==> config.mk <==
export PLATFORM = ihp-sg13g2
export DESIGN_NAME = sik_encoder
export DESIGN_NICKNAME = d
export VERILOG_FILES = /design/src/rtl/sik_encoder.sv
export SDC_FILE = /design/constraint.sdc
export NUM_CORES = 1
export LEC_CHECK = 0
export BUFFER_PORTS_ARGS = -buffer_cell sg13g2_buf_2
export CAP_MARGIN = 20
export CORE_MARGIN = 18
export CORE_UTILIZATION = 56
export CTS_CLUSTER_DIAMETER = 120
export DETAILED_ROUTE_END_ITERATION = 12
export GPL_TIMING_DRIVEN = 0
export PLACE_DENSITY = 0.83
export SLEW_MARGIN = 20
export SYNTH_ARGS = -nofsm -noshare
export SYNTH_HDL_FRONTEND = slang
export SYNTH_SLANG_ARGS = --single-unit
==> constraint.sdc <==
create_clock -name clk -period 1.8 [get_ports clk]
set_input_delay 0.36 -clock clk [delete_from_list [all_inputs] [get_ports clk]]
set_output_delay 0.36 -clock clk [all_outputs]
set_load 0.05 [all_outputs]
==> src/rtl/sik_encoder.sv <==
// SIK instruction-stream encoder: turns symbolic instructions into 16-bit fetch words,
// inserting a prefix word when the immediate does not fit a sign-extended 12-bit field.
module sik_encoder #(
  parameter logic [15:0] BASE = 16'h0000
) (
  input  logic        clk,
  input  logic        reset,
  input  logic        in_valid,
  output logic        in_ready,
  input  logic        in_ext,
  input  logic [3:0]  in_op,
  input  logic [15:0] in_imm,
  input  logic        base_load,
  input  logic [15:0] base_addr,
  output logic        out_valid,
  input  logic        out_ready,
  output logic [15:0] out_word,
  output logic [15:0] out_addr,
  output logic [15:0] count,
  output logic        err
);

  localparam int unsigned W    = 16;
  localparam int unsigned OPW  = 4;
  localparam int unsigned IMMW = 12;
  localparam int unsigned PFXW = W - IMMW;

  localparam logic [OPW-1:0] OP_PREFIX   = 4'b1111;
  localparam logic [OPW-1:0] NORM_OP_MIN = 4'b0001;
  localparam logic [OPW-1:0] NORM_OP_MAX = 4'b1000;
  localparam logic [OPW-1:0] EXT_OP_MIN  = 4'b0001;
  localparam logic [OPW-1:0] EXT_OP_MAX  = 4'b1100;

  typedef enum logic {
    IDLE = 1'b0,
    HOLD = 1'b1
  } state_t;

  state_t       state;
  state_t       state_nxt;

  logic [W-1:0] hold_word;
  logic [W-1:0] addr_cnt;

  logic         accept;
  logic         out_hs;
  logic         op_legal;
  logic         need_prefix;
  logic [W-1:0] norm_word;
  logic [W-1:0] ext_word;
  logic [W-1:0] prefix_word;

  logic         load;
  logic [W-1:0] load_word;
  logic         load_hold;
  logic         set_err;
  logic         take_base;

  // Instruction decode and word formatting
  assign norm_word   = {in_op, in_imm[IMMW-1:0]};
  assign ext_word    = {(W-OPW)'(0), in_op};
  assign prefix_word = {OP_PREFIX, (W-OPW-PFXW)'(0), in_imm[W-1:IMMW]};
  assign need_prefix = in_imm[W-1:IMMW] != {PFXW{in_imm[IMMW-1]}};
  assign op_legal    = in_ext ? ((in_op >= EXT_OP_MIN)  && (in_op <= EXT_OP_MAX))
                              : ((in_op >= NORM_OP_MIN) && (in_op <= NORM_OP_MAX));

  assign out_hs   = out_valid && out_ready;
  assign in_ready = (state == IDLE) && !reset && !base_load && (!out_valid || out_ready);
  assign accept   = in_valid && in_ready;

  // State register
  always_ff @(posedge clk) begin
    if (reset) begin
      state <= IDLE;
    end else begin
      state <= state_nxt;
    end
  end

  // Next-state and datapath load control
  always_comb begin
    state_nxt = state;
    load      = 1'b0;
    load_word = norm_word;
    load_hold = 1'b0;
    set_err   = 1'b0;
    take_base = 1'b0;
    unique case (state)
      IDLE: begin
        if (accept) begin
          if (!op_legal) begin
            set_err = 1'b1;
          end else if (in_ext) begin
            load      = 1'b1;
            load_word = ext_word;
          end else if (need_prefix) begin
            load      = 1'b1;
            load_word = prefix_word;
            load_hold = 1'b1;
            state_nxt = HOLD;
          end else begin
            load      = 1'b1;
            load_word = norm_word;
          end
        end else if (base_load && !reset && (!out_valid || out_ready)) begin
          take_base = 1'b1;
        end
      end
      HOLD: begin
        if (out_hs) begin
          load      = 1'b1;
          load_word = hold_word;
          state_nxt = IDLE;
        end
      end
      default: state_nxt = IDLE;
    endcase
  end

  // Output register, hold word and address counter
  always_ff @(posedge clk) begin
    if (reset) begin
      out_valid <= 1'b0;
      out_word  <= '0;
      out_addr  <= BASE;
      addr_cnt  <= BASE;
      hold_word <= '0;
    end else begin
      if (load) begin
        out_valid <= 1'b1;
        out_word  <= load_word;
        out_addr  <= addr_cnt;
        addr_cnt  <= addr_cnt + W'(1);
      end else begin
        if (out_hs) begin
          out_valid <= 1'b0;
        end
        if (take_base) begin
          addr_cnt <= base_addr;
        end
      end
      if (load_hold) begin
        hold_word <= norm_word;
      end
    end
  end

  // Handshake counter and sticky error flag
  always_ff @(posedge clk) begin
    if (reset) begin
      count <= '0;
      err   <= 1'b0;
    end else begin
      if (out_hs) begin
        count <= count + W'(1);
      end
      if (set_err) begin
        err <= 1'b1;
      end
    end
  end

endmodule

### Word level (Yosys, flattened, before mapping)

Cells that the tools add are included.

| word-level totals | value |
|---|---|
| register bits | 83 |
| input bits | 42 |
| output and inout bits | 51 |
| word-level logic and storage cells | 58 |

| operators by class | value |
|---|---|
| add/sub/neg operators | 2 |
| order comparisons | 3 |
| equality and inequality tests | 1 |
| multiplexer cells | 28 |
| bitwise logic cells | 1 |
| reduce and logical (&&, ||, !) cells | 15 |

Operator list:

| cell | number |
|---|---|
| two-way mux 16 bit | 7 |
| adder 16 x 1 -> 16 bit, second input constant | 2 |
| case mux 16 bit (2 select lines) | 1 |
| two-way mux 1 bit | 18 |
| logical AND 1 bit | 9 |
| <= comparator 4 bit, second input constant | 2 |
| >= comparator 4 x 1 -> 1 bit, second input constant | 1 |
| inequality test 4 bit | 1 |
| case mux 1 bit (2 select lines) | 2 |
| nonzero test 2 bit | 2 |
| logical NOT 1 bit | 3 |
| logical OR 1 bit | 1 |
| NOT 1 bit | 1 |

### Logic depth before layout (Yosys ltp)

Gate-level depths: netlist of the first run.

| depth | value |
|---|---|
| depth after elaboration | 9 |
| mapped depth | 9 |
| gate-level depth less buffers | 6 |

### Least setup slack after synthesis of the first run

OpenSTA, ideal clock, no wires.

| path | value |
|---|---|
| path kind | register to register |
| start point | register out_valid |
| end point | register count[12] |
| library setup time | 0.122 ns |
| arrival time | 1.418 ns |
| data required time | 1.678 ns |
| setup slack | 0.260 ns |
| cell stages (with the launch flop) | 10 |
| path buffers | 3 |
| clock period less this slack | 1.540 ns |
| cell sequence | dfrbpq_1 and4_1 buf_2 and4_1 buf_2 and4_1 buf_8 nand4_1 xor2_1 nor2_1 |

| on the way | value |
|---|---|
| cells in the longest elaborated chain, start to end | 1 |

RTL lines:

| element | line | RTL |
|---|---|---|
| start, declared | 15 | `output logic out_valid,` |
| start signal, assigned | 123 | `out_valid <= 1'b0;` |
| start signal, assigned | 130 | `out_valid <= 1'b1;` |
| start signal, assigned | 136 | `out_valid <= 1'b0;` |
| logical AND 1 bit | 67 | `assign out_hs = out_valid && out_ready;` |
| end signal, assigned | 155 | `count <= count + W'(1);` |
| end, declared | 19 | `output logic [15:0] count,` |

No other way between the ends.
A chain may end at the register's enable or synchronous reset.

### Worst setup path in the final report of the first run

| path | value |
|---|---|
| start point | input in_ext |
| end point | register hold_word[7] |

| on the way | value |
|---|---|
| cells in the longest elaborated chain, start to end | 4 |
| elaborated cells on any way between the ends | 5 |
| classes of those cells | mux: 5 |

RTL lines:

| element | line | RTL |
|---|---|---|
| start, declared | 10 | `input logic in_ext,` |
| two-way mux 1 bit (on tied branches) | 93, 64 |  |
| two-way mux 1 bit (*) | 91 | `if (!op_legal) begin` |
| two-way mux 1 bit (*) | 90 | `if (accept) begin` |
| two-way mux 1 bit (*) | 88 | `unique case (state)` |
| end signal, assigned | 143 | `hold_word <= norm_word;` |
| end, declared | 42 | `logic [W-1:0] hold_word;` |

Mark *: on every way between the ends. The rest lies on a longest branch, timed or not.

==> flow_metrics.env, run 1 <==
export IMPL_status="finished, violations left"
export IMPL_violations="fanout limit"
export IMPL_yosys_area_share_simple=0.2036
export IMPL_switching_share=0.1657
export IMPL_cts_tree="built"
export IMPL_fin_tns_setup_ns=0
export IMPL_setup_viol=0
export IMPL_start_kind="primary input"
export IMPL_syn_inst=462
export IMPL_min_period_ns=1.707
export IMPL_grtUsageTotal=0.09441
export IMPL_fin_cells=688
export IMPL_skew_ns=0.003039
export IMPL_period_share=0.9486
export IMPL_p_switching_mw=0.6592
export IMPL_path_buf_inv=7
export IMPL_grt_setup_unrepaired="false"
export IMPL_ir_drop_v=0.008719
export IMPL_pwr_share_comb=0.060
export IMPL_grt_pass1_wl_um=25260
export IMPL_die_h_um=153.7
export IMPL_drv_fanout=1
export IMPL_cpMostUsedCell="buf_2"
export IMPL_hold_violations=0
export IMPL_fin_ws_ns=0.09261
export IMPL_chipWidth_um=153.7
export IMPL_wl_metal3_um=6482
export IMPL_fin_total_pwr_mw=3.978
export IMPL_coreArea_um2=13280
export IMPL_final_cell_mix="buf_2 (106), dfrbpq_1 (83), tiehi (83)"
export IMPL_nets=719
export IMPL_powerDensity_nw_per_um2=405.7
export IMPL_crit_family="buffers and inverters"
export IMPL_path_clk_slew_ns=0.03
export IMPL_leakagePower_nw=266.4
export IMPL_cts_hold_buf=0
export IMPL_dp_hpwl_um=12920
export IMPL_synth_cell_type_count=33
export IMPL_placedCellCount=658
export IMPL_synth_top_cell_by_area="dfrbpq_1"
export IMPL_max_slew_margin=0.8711
export IMPL_pin_count=93
export IMPL_route_metal4_wl_um=914
export IMPL_antenna_found_initial=0
export IMPL_diodes=0
export IMPL_synth_area_um2=7753
export IMPL_syn_avg_cell_area_um2=16.78
export IMPL_via_per_inst=5.599
export IMPL_gp_congestion=0.5095
export IMPL_nFillCells=631
export IMPL_worst_setup_path_type="in2reg"
export IMPL_drt_metal2_wl_um=8635
export IMPL_synth_mux_area_frac=0.04213
export IMPL_clock_sinks=83
export IMPL_cpMaxStageDelayCell="and3_1"
export IMPL_yosysSeqAreaShare=0.5245
export IMPL_wire_per_inst_um=23.33
export IMPL_vias=3852
export IMPL_drtPass1Iterations=4
export IMPL_n_tap_cell=0
export IMPL_cp_max_fo=8
export IMPL_overflow=0
export IMPL_arrival_ns=1.92
export IMPL_ys_warn_count=1
export IMPL_drc=0
export IMPL_cts_buffer_depth=2
export IMPL_clock_latency_ns=0.33
export IMPL_max_stage_delay_ns=0.17
export IMPL_drive_above_1_share=0.1962
export IMPL_p_clk_frac=0.297
export IMPL_path_cells="buf_2 -> buf_4 -> buf_1 -> nor2b_1 -> a21oi_2 -> and3_1 -> buf_8 -> buf_2 -> nand3_1 -> buf_4 -> buf_2 -> mux2_1 -> and2_1"
export IMPL_cts_inserted_buffers=17
export IMPL_yosys_area_top_type_share=0.5245
export IMPL_final_common_cell="buf_2"
export IMPL_ys_ff_latch=83
export IMPL_htreeDepth=4
export IMPL_synth_area_leaders="dfrbpq_1 (52%), nand2_1 (5.9%), a21oi_1 (5.9%)"
export IMPL_max_cap_viol_count=0
export IMPL_multiInputGateArea_um2=3280
export IMPL_drt_iter0_drc=258
export IMPL_ant_nets=0
export IMPL_slew_viol_final=0
export IMPL_cts_setup_buffers=0
export IMPL_worst_slew_pin_slew_ns=0.3233
export IMPL_cts_root_buffer="buf_4"
export IMPL_regArea_um2=4066
export IMPL_area_delta_synth_final_pct=26.49
export IMPL_p_int_mw=3.319
export IMPL_first_global_vias=3894
export IMPL_synth_comb_area_leader="simple AND/OR/NAND/NOR gates"
export IMPL_cp_end_kind="register"
export IMPL_synth_compound_area_share=0.1473
export IMPL_pre_cts_slack_ns=-0.3702
export IMPL_dieArea_um2=23610
export IMPL_numPortBuffers=90
export IMPL_fmax_mhz=585.7
export IMPL_hold_class="in2reg"
export IMPL_cp_required_ns=2.01
export IMPL_synth_xor_area_frac=0.02996
export IMPL_fp_row_count=30
export IMPL_wl_um=16050
export IMPL_seq_power_share=0.644
export IMPL_start_util=0.5837
export IMPL_grt_max_degree=17
## synth_stat cells
cell / count
dfrbpq_1: 83
nand2_1: 63
a21oi_1: 50
nor2_1: 35
o21ai_1: 32
and2_1: 25
a22oi_1: 24
buf_1: 18
mux2_1: 18
buf_2: 13
xor2_1: 13
inv_1: 11
nand3_1: 11
and4_1: 9
nor2b_1: 9
nand4_1: 5
nor4_1: 5
a21o_1: 4
a221oi_1: 4
and3_1: 4
nand2b_1: 4
buf_4: 3
nor3_1: 3
xnor2_1: 3
a21oi_2: 2
buf_8: 2
nand3b_1: 2
nor2_2: 2
nand2_2: 1
nor3_2: 1
nor4_2: 1
or2_1: 1
tiehi: 1
## sequential cells by signal (all words and copies together), names as in the netlist
register and cells:
out_addr 16, addr_cnt 16, out_word 16, count 16
out_valid 1, err 1, hold_word 16, state 1
## cell type report
type	instances	area share
Clock inverter	13	0.007216
Inverter	11	0.006105
Clock buffer	17	0.03996
Tie cell	83	0.06142
Sequential cell	83	0.4146
Timing Repair Buffer	114	0.1016
Buffer	36	0.03460
Multi-Input combinational cell	331	0.3345
## kinds of logic (layout without fill, tap and decap cells)
group	after synthesis	after routing
multiplexers	18	18
flip-flops	83	83
buffers and inverters	47	191
XOR/XNOR	16	16
other	1	83
AO/OA/AOI/OAI	116	116
AND/OR/NAND/NOR	181	181
## stage by stage
step | utilization | hold slack (ns) | area (µm²)
CTS | 0.7381 | 0.1974 | 9803
finish | 0.7384 | 0.2127 | 9807
detailed placement | 0.7031 | 0.2856 | 9339
global placement | 0.6900 | 0.2737 | 9165
floorplan | - | 0.2866 | 8348
global route | 0.7384 | 0.1984 | 9807
## metal layers
layer | GRT usage | up-vias | part of all wire
Metal5 | 0 | - | 0.0012
Metal4 | 0.003505 | 3 | 0.057
Metal3 | 0.1346 | 144 | 0.40
Metal2 | 0.2549 | 1684 | 0.54
Metal1 | - | 2021 | -
## power by group through the flow
stage          Clock [mW]  Combinational (mW)  Sequential, mW
2_1_floorplan           0               0.124            2.60
3_3_place_gp            0               0.218            2.58
3_5_place_dp            0               0.232            2.59
4_1_cts              1.20               0.234            2.56
5_1_grt              1.28               0.263            2.56
6_report             1.18               0.238            2.56
## final timing paths
path                    start      endpoint  slack [ns]  cells past startpoint
setup / recovery       in_ext  hold_word[7]        0.09                     13
hold / removal      in_imm[2]   out_word[2]        0.21                      3
setup reg to reg    out_valid  hold_word[7]        0.14                     10
hold reg to reg   out_word[5]   out_word[5]        0.29                      2
## worst register-to-register path, stage by stage, from the launching register on
cell and delay [ns]:
dfrbpq_1 0.21, nor2b_1 0.12, nor4_2 0.19, and3_1 0.18, buf_8 0.08, buf_2 0.12, nand3_1 0.13, buf_4 0.12
buf_2 0.15, mux2_1 0.17, and2_1 0.09
## repair_timing
action,in CTS,in global routing
gates resized for setup,1,2
endpoints found under the hold margin,0,0
setup endpoints to repair,7,19
(Power assumes the default switching activity.)
==> run 2: changes to the inputs <==
--- a/config.mk
+++ b/config.mk
@@ -7,7 +7,7 @@
 export LEC_CHECK = 0
 export BUFFER_PORTS_ARGS = -buffer_cell sg13g2_buf_2
 export CAP_MARGIN = 20
-export CORE_MARGIN = 18
+export CORE_MARGIN = 20
 export CORE_UTILIZATION = 56
 export CTS_CLUSTER_DIAMETER = 120
 export DETAILED_ROUTE_END_ITERATION = 12
==> flow_metrics.env, run 2 (same netlist as run 1, synthesis figures left out) <==
export IMPL_via_per_inst=5.621
export IMPL_chipWidth_um=157.7
export IMPL_route_metal4_wl_um=670
export IMPL_gp_congestion=0.5162
export IMPL_violations="fanout limit"
export IMPL_max_cap_viol_count=0
export IMPL_cts_tree="built"
export IMPL_setup_viol=0
export IMPL_numPortBuffers=90
export IMPL_hold_class="in2reg"
export IMPL_drt_metal2_wl_um=9089
export IMPL_drive_above_1_share=0.1962
export IMPL_area_delta_synth_final_pct=26.49
export IMPL_coreArea_um2=13280
export IMPL_dp_hpwl_um=13510
export IMPL_cts_hold_buf=0
export IMPL_cp_end_kind="register"
export IMPL_fmax_mhz=582.6
export IMPL_arrival_ns=1.93
export IMPL_min_period_ns=1.716
export IMPL_cp_max_fo=8
export IMPL_ir_drop_v=0.006544
export IMPL_start_kind="primary input"
export IMPL_final_cell_mix="buf_2 (106), dfrbpq_1 (83), tiehi (83)"
export IMPL_grt_setup_unrepaired="false"
export IMPL_grtUsageTotal=0.09354
export IMPL_pin_count=93
export IMPL_pre_cts_slack_ns=-0.3770
export IMPL_nFillCells=649
export IMPL_cts_inserted_buffers=17
export IMPL_skew_ns=0.002599
export IMPL_first_global_vias=3895
export IMPL_cts_buffer_depth=2
export IMPL_fin_cells=688
export IMPL_htreeDepth=4
export IMPL_status="finished, violations left"
export IMPL_fin_total_pwr_mw=3.988
export IMPL_grt_pass1_wl_um=25670
export IMPL_clock_sinks=83
export IMPL_vias=3867
export IMPL_cts_root_buffer="buf_4"
export IMPL_slew_viol_final=0
export IMPL_diodes=0
export IMPL_max_slew_margin=0.8634
export IMPL_ant_nets=0
export IMPL_nets=719
export IMPL_wl_um=16630
export IMPL_worst_setup_path_type="in2reg"
export IMPL_start_util=0.5837
export IMPL_drt_iter0_drc=213
export IMPL_hold_violations=0
export IMPL_fin_ws_ns=0.08355
export IMPL_fin_tns_setup_ns=0
export IMPL_placedCellCount=658
export IMPL_drv_fanout=1
export IMPL_drc=0
export IMPL_final_common_cell="buf_2"
export IMPL_grt_max_degree=17
export IMPL_drtPass1Iterations=4
export IMPL_holdWs_ns=0.1980
export IMPL_dieArea_um2=24860
export IMPL_die_h_um=157.7
export IMPL_clock_latency_ns=0.33
export IMPL_period_share=0.9536
export IMPL_maxUsedRoutingLayer="Metal5"
export IMPL_path_clk_slew_ns=0.03
export IMPL_antenna_found_initial=0
export IMPL_wire_per_inst_um=24.17
export IMPL_overflow=0
export IMPL_worst_slew_pin_slew_ns=0.3425
export IMPL_n_tap_cell=0
export IMPL_powerDensity_nw_per_um2=406.6
export IMPL_leakagePower_nw=266.4
export IMPL_cp_required_ns=2.02
export IMPL_fp_row_count=30
export IMPL_wl_metal3_um=6838
==> run 2: what timing repair did <==
item                       4_1_cts  5_1_grt
setup endpoints to repair        8       30
setup buffers                    0        0
gates resized for setup          1        2
pin swaps                        0        1
==> run 2: power by group <==
part,switching (mW),internal (mW),total [mW]
combinational,0.151,0.0872,0.239
clock,0.497,0.692,1.19
sequential,0.0200,2.54,2.56
==> run 2: routing by layer <==
layer | vias up | global-route usage
Metal5 | - | 0
Metal4 | 4 | 0.0005602
Metal3 | 123 | 0.1355
Metal2 | 1711 | 0.2519
Metal1 | 2029 | -
==> run 2: layout make-up <==
cell class / instances / area [µm²] / share of cell area
plain buffers: 36 / 339.3 / 0.03460
clock buffers: 17 / 391.9 / 0.03996
clock inverters: 13 / 70.76 / 0.007216
inverters: 11 / 59.88 / 0.006105
multi-input cells: 331 / 3280 / 0.3345
flip-flops and latches: 83 / 4066 / 0.4146
tie cells: 83 / 602.4 / 0.06142
repair buffers: 114 / 996.1 / 0.1016
==> run 2: worst max-delay path, cell delays in order <==
cell     delay (ns)
buf_2          0.06
buf_4          0.09
buf_1          0.16
nor2b_1        0.11
a21oi_2        0.13
and3_1         0.17
buf_8          0.08
buf_2          0.14
nand3_1        0.14
buf_4          0.12
buf_2          0.14
mux2_1         0.16
and2_1         0.09
==> run 2: path summary, 6_finish.rpt <==
path | start | to | slack [ns] | depth (start not counted)
max | in_ext | hold_word[0] | 0.08 | 13
min | base_addr[14] | addr_cnt[14] | 0.20 | 3
max reg2reg | state | hold_word[0] | 0.14 | 10
min reg2reg | out_addr[4] | out_addr[4] | 0.29 | 2
==> run 2: through the flow <==
step | utilization | cell area (µm²)
2_1_floorplan | - | 8348
3_3_place_gp | 0.6900 | 9165
3_5_place_dp | 0.7031 | 9339
4_1_cts | 0.7381 | 9803
5_1_grt | 0.7384 | 9807
6_report | 0.7384 | 9807
==> run 3: changes to the inputs <==
--- a/config.mk
+++ b/config.mk
@@ -13,6 +13,7 @@
 export DETAILED_ROUTE_END_ITERATION = 12
 export GPL_TIMING_DRIVEN = 0
 export PLACE_DENSITY = 0.83
+export RECOVER_POWER = 50
 export SLEW_MARGIN = 20
 export SYNTH_ARGS = -nofsm -noshare
 export SYNTH_HDL_FRONTEND = slang
==> flow_metrics.env, run 3 (same netlist as run 1, synthesis figures left out) <==
export IMPL_start_util=0.5837
export IMPL_min_to="addr_cnt[14]"
export IMPL_clock_sinks=83
export IMPL_crit_family="buffers and inverters"
export IMPL_ir_drop_v=0.003286
export IMPL_cpMaxStageDelayCell="and3_1"
export IMPL_grtUsageTotal=0.09354
export IMPL_dp_hpwl_um=13510
export IMPL_hold_violations=0
export IMPL_grt_pass1_wl_um=25670
export IMPL_max_stage_delay_ns=0.17
export IMPL_vias=3831
export IMPL_cts_hold_buf=0
export IMPL_min_period_ns=1.712
export IMPL_clock_latency_ns=0.34
export IMPL_antenna_found_initial=0
export IMPL_gp_congestion=0.5162
export IMPL_min_from="base_addr[14]"
export IMPL_setup_viol=0
export IMPL_numPortBuffers=90
export IMPL_drive_above_1_share=0.1148
export IMPL_drc=0
export IMPL_fin_cells=688
export IMPL_cp_end_kind="register"
export IMPL_diodes=0
export IMPL_placedCellCount=658
export IMPL_grt_setup_unrepaired="false"
export IMPL_rr_endpoint="hold_word[7]"
export IMPL_grt_max_degree=17
export IMPL_reg2reg_from="state"
export IMPL_n_tap_cell=0
export IMPL_wl_um=16580
export IMPL_path_cells="buf_1 -> buf_4 -> buf_1 -> nor2b_1 -> a21oi_2 -> and3_1 -> buf_8 -> buf_2 -> nand3_1 -> buf_4 -> buf_2 -> mux2_1 -> and2_1"
export IMPL_start_kind="primary input"
export IMPL_hold_depth=3
export IMPL_final_cell_mix="buf_1 (95), dfrbpq_1 (83), tiehi (83)"
export IMPL_nets=719
export IMPL_period_share=0.9511
export IMPL_cts_tree="built"
export IMPL_max_slew_margin=0.8619
export IMPL_rr_worst_depth=10
export IMPL_worst_slew_pin_slew_ns=0.3463
export IMPL_path_buf_inv=7
export IMPL_max_cap_viol_count=0
export IMPL_cp_required_ns=2.02
export IMPL_overflow=0
export IMPL_holdWs_ns=0.1954
export IMPL_coreArea_um2=13280
export IMPL_cts_inserted_buffers=17
export IMPL_wire_per_inst_um=24.10
export IMPL_path_clk_slew_ns=0.04
export IMPL_pin_count=93
export IMPL_cts_root_buffer="buf_4"
export IMPL_arrival_ns=1.93
export IMPL_fp_row_count=30
export IMPL_rrSetupSlack_ns=0.15
export IMPL_ant_nets=0
export IMPL_chipWidth_um=157.7
export IMPL_leakagePower_nw=264.5
export IMPL_final_common_cell="buf_1"
export IMPL_status="finished, violations left"
export IMPL_slew_viol_final=0
export IMPL_cts_buffer_depth=2
export IMPL_cp_max_fo=8
export IMPL_drv_fanout=1
export IMPL_hold_class="in2reg"
export IMPL_drt_iter0_drc=200
export IMPL_skew_ns=0.003078
export IMPL_first_global_vias=3895
export IMPL_area_delta_synth_final_pct=24.99
export IMPL_powerDensity_nw_per_um2=411.6
export IMPL_dieArea_um2=24860
export IMPL_drtPass1Iterations=4
export IMPL_fmax_mhz=584.1
export IMPL_die_h_um=157.7
export IMPL_htreeDepth=4
export IMPL_worst_setup_path_type="in2reg"
export IMPL_violations="fanout limit"
export IMPL_via_per_inst=5.568
## run 3: per-layer routing
| layer | vias up | global-route usage | wire length (µm) |
|---|---|---|---|
| Metal5 | - | 0 | 10 |
| Metal4 | 2 | 0.0005602 | 645 |
| Metal3 | 116 | 0.1355 | 6825 |
| Metal2 | 1686 | 0.2519 | 9102 |
| Metal1 | 2027 | - | - |
## run 3: worst max path at each step
| stage | startpoint | to | slack, ns | depth (start not counted) |
|---|---|---|---|---|
| global route | in_ext | out_addr[7] | 0.008 | 13 |
| CTS | in_ext | hold_word[12] | 0.0002 | 13 |
| finish | in_ext | hold_word[7] | 0.09 | 13 |
| global placement | out_ready | count[15] | 0.12 | 10 |
| detailed placement | in_ext | hold_word[7] | -0.38 | 13 |
| floorplan | out_valid | count[12] | 0.26 | 9 |
## run 3: tightest hold or removal path, stage by stage
cell and delay, ns:
buf_2 0.06, inv_1 0.03, o21ai_1 0.05
## run 3: layout make-up
type                       count  area, µm²
clock buffer                  17      391.9
fill                         673       3591
sequential                    83       4066
clock inverter                13      70.76
buffer                        36      315.7
multi-input combinational    331       3280
tie                           83      602.4
timing repair buffer         114      903.6
inverter                      11      59.88
## run 3: through the flow
step	instance area (µm²)	power (mW)	util	TNS (ns)	setup WS (ns)
after CTS	9803	4.007	0.7381	0	0.0002385
after detailed placement	9339	2.820	0.7031	-10.39	-0.3770
after global placement	9165	2.802	0.6900	0	0.1236
final	9691	3.988	0.7296	0	0.08802
after global routing	9691	4.110	0.7296	0	0.007623
after floorplan	8348	2.725	-	0	0.2602
## run 3: where the power goes
part           internal, mW  switching (mW)  total, mW
logic                0.0838           0.151      0.235
registers              2.54          0.0199       2.56
clock network         0.692           0.501       1.19
## run 3: repair_timing
item / in CTS / in global routing
setup endpoints to repair: 8 / 30
gates resized for setup: 1 / 2
setup buffers: 0 / 0
pin swaps: 0 / 1
hold endpoints to repair: 0 / 0
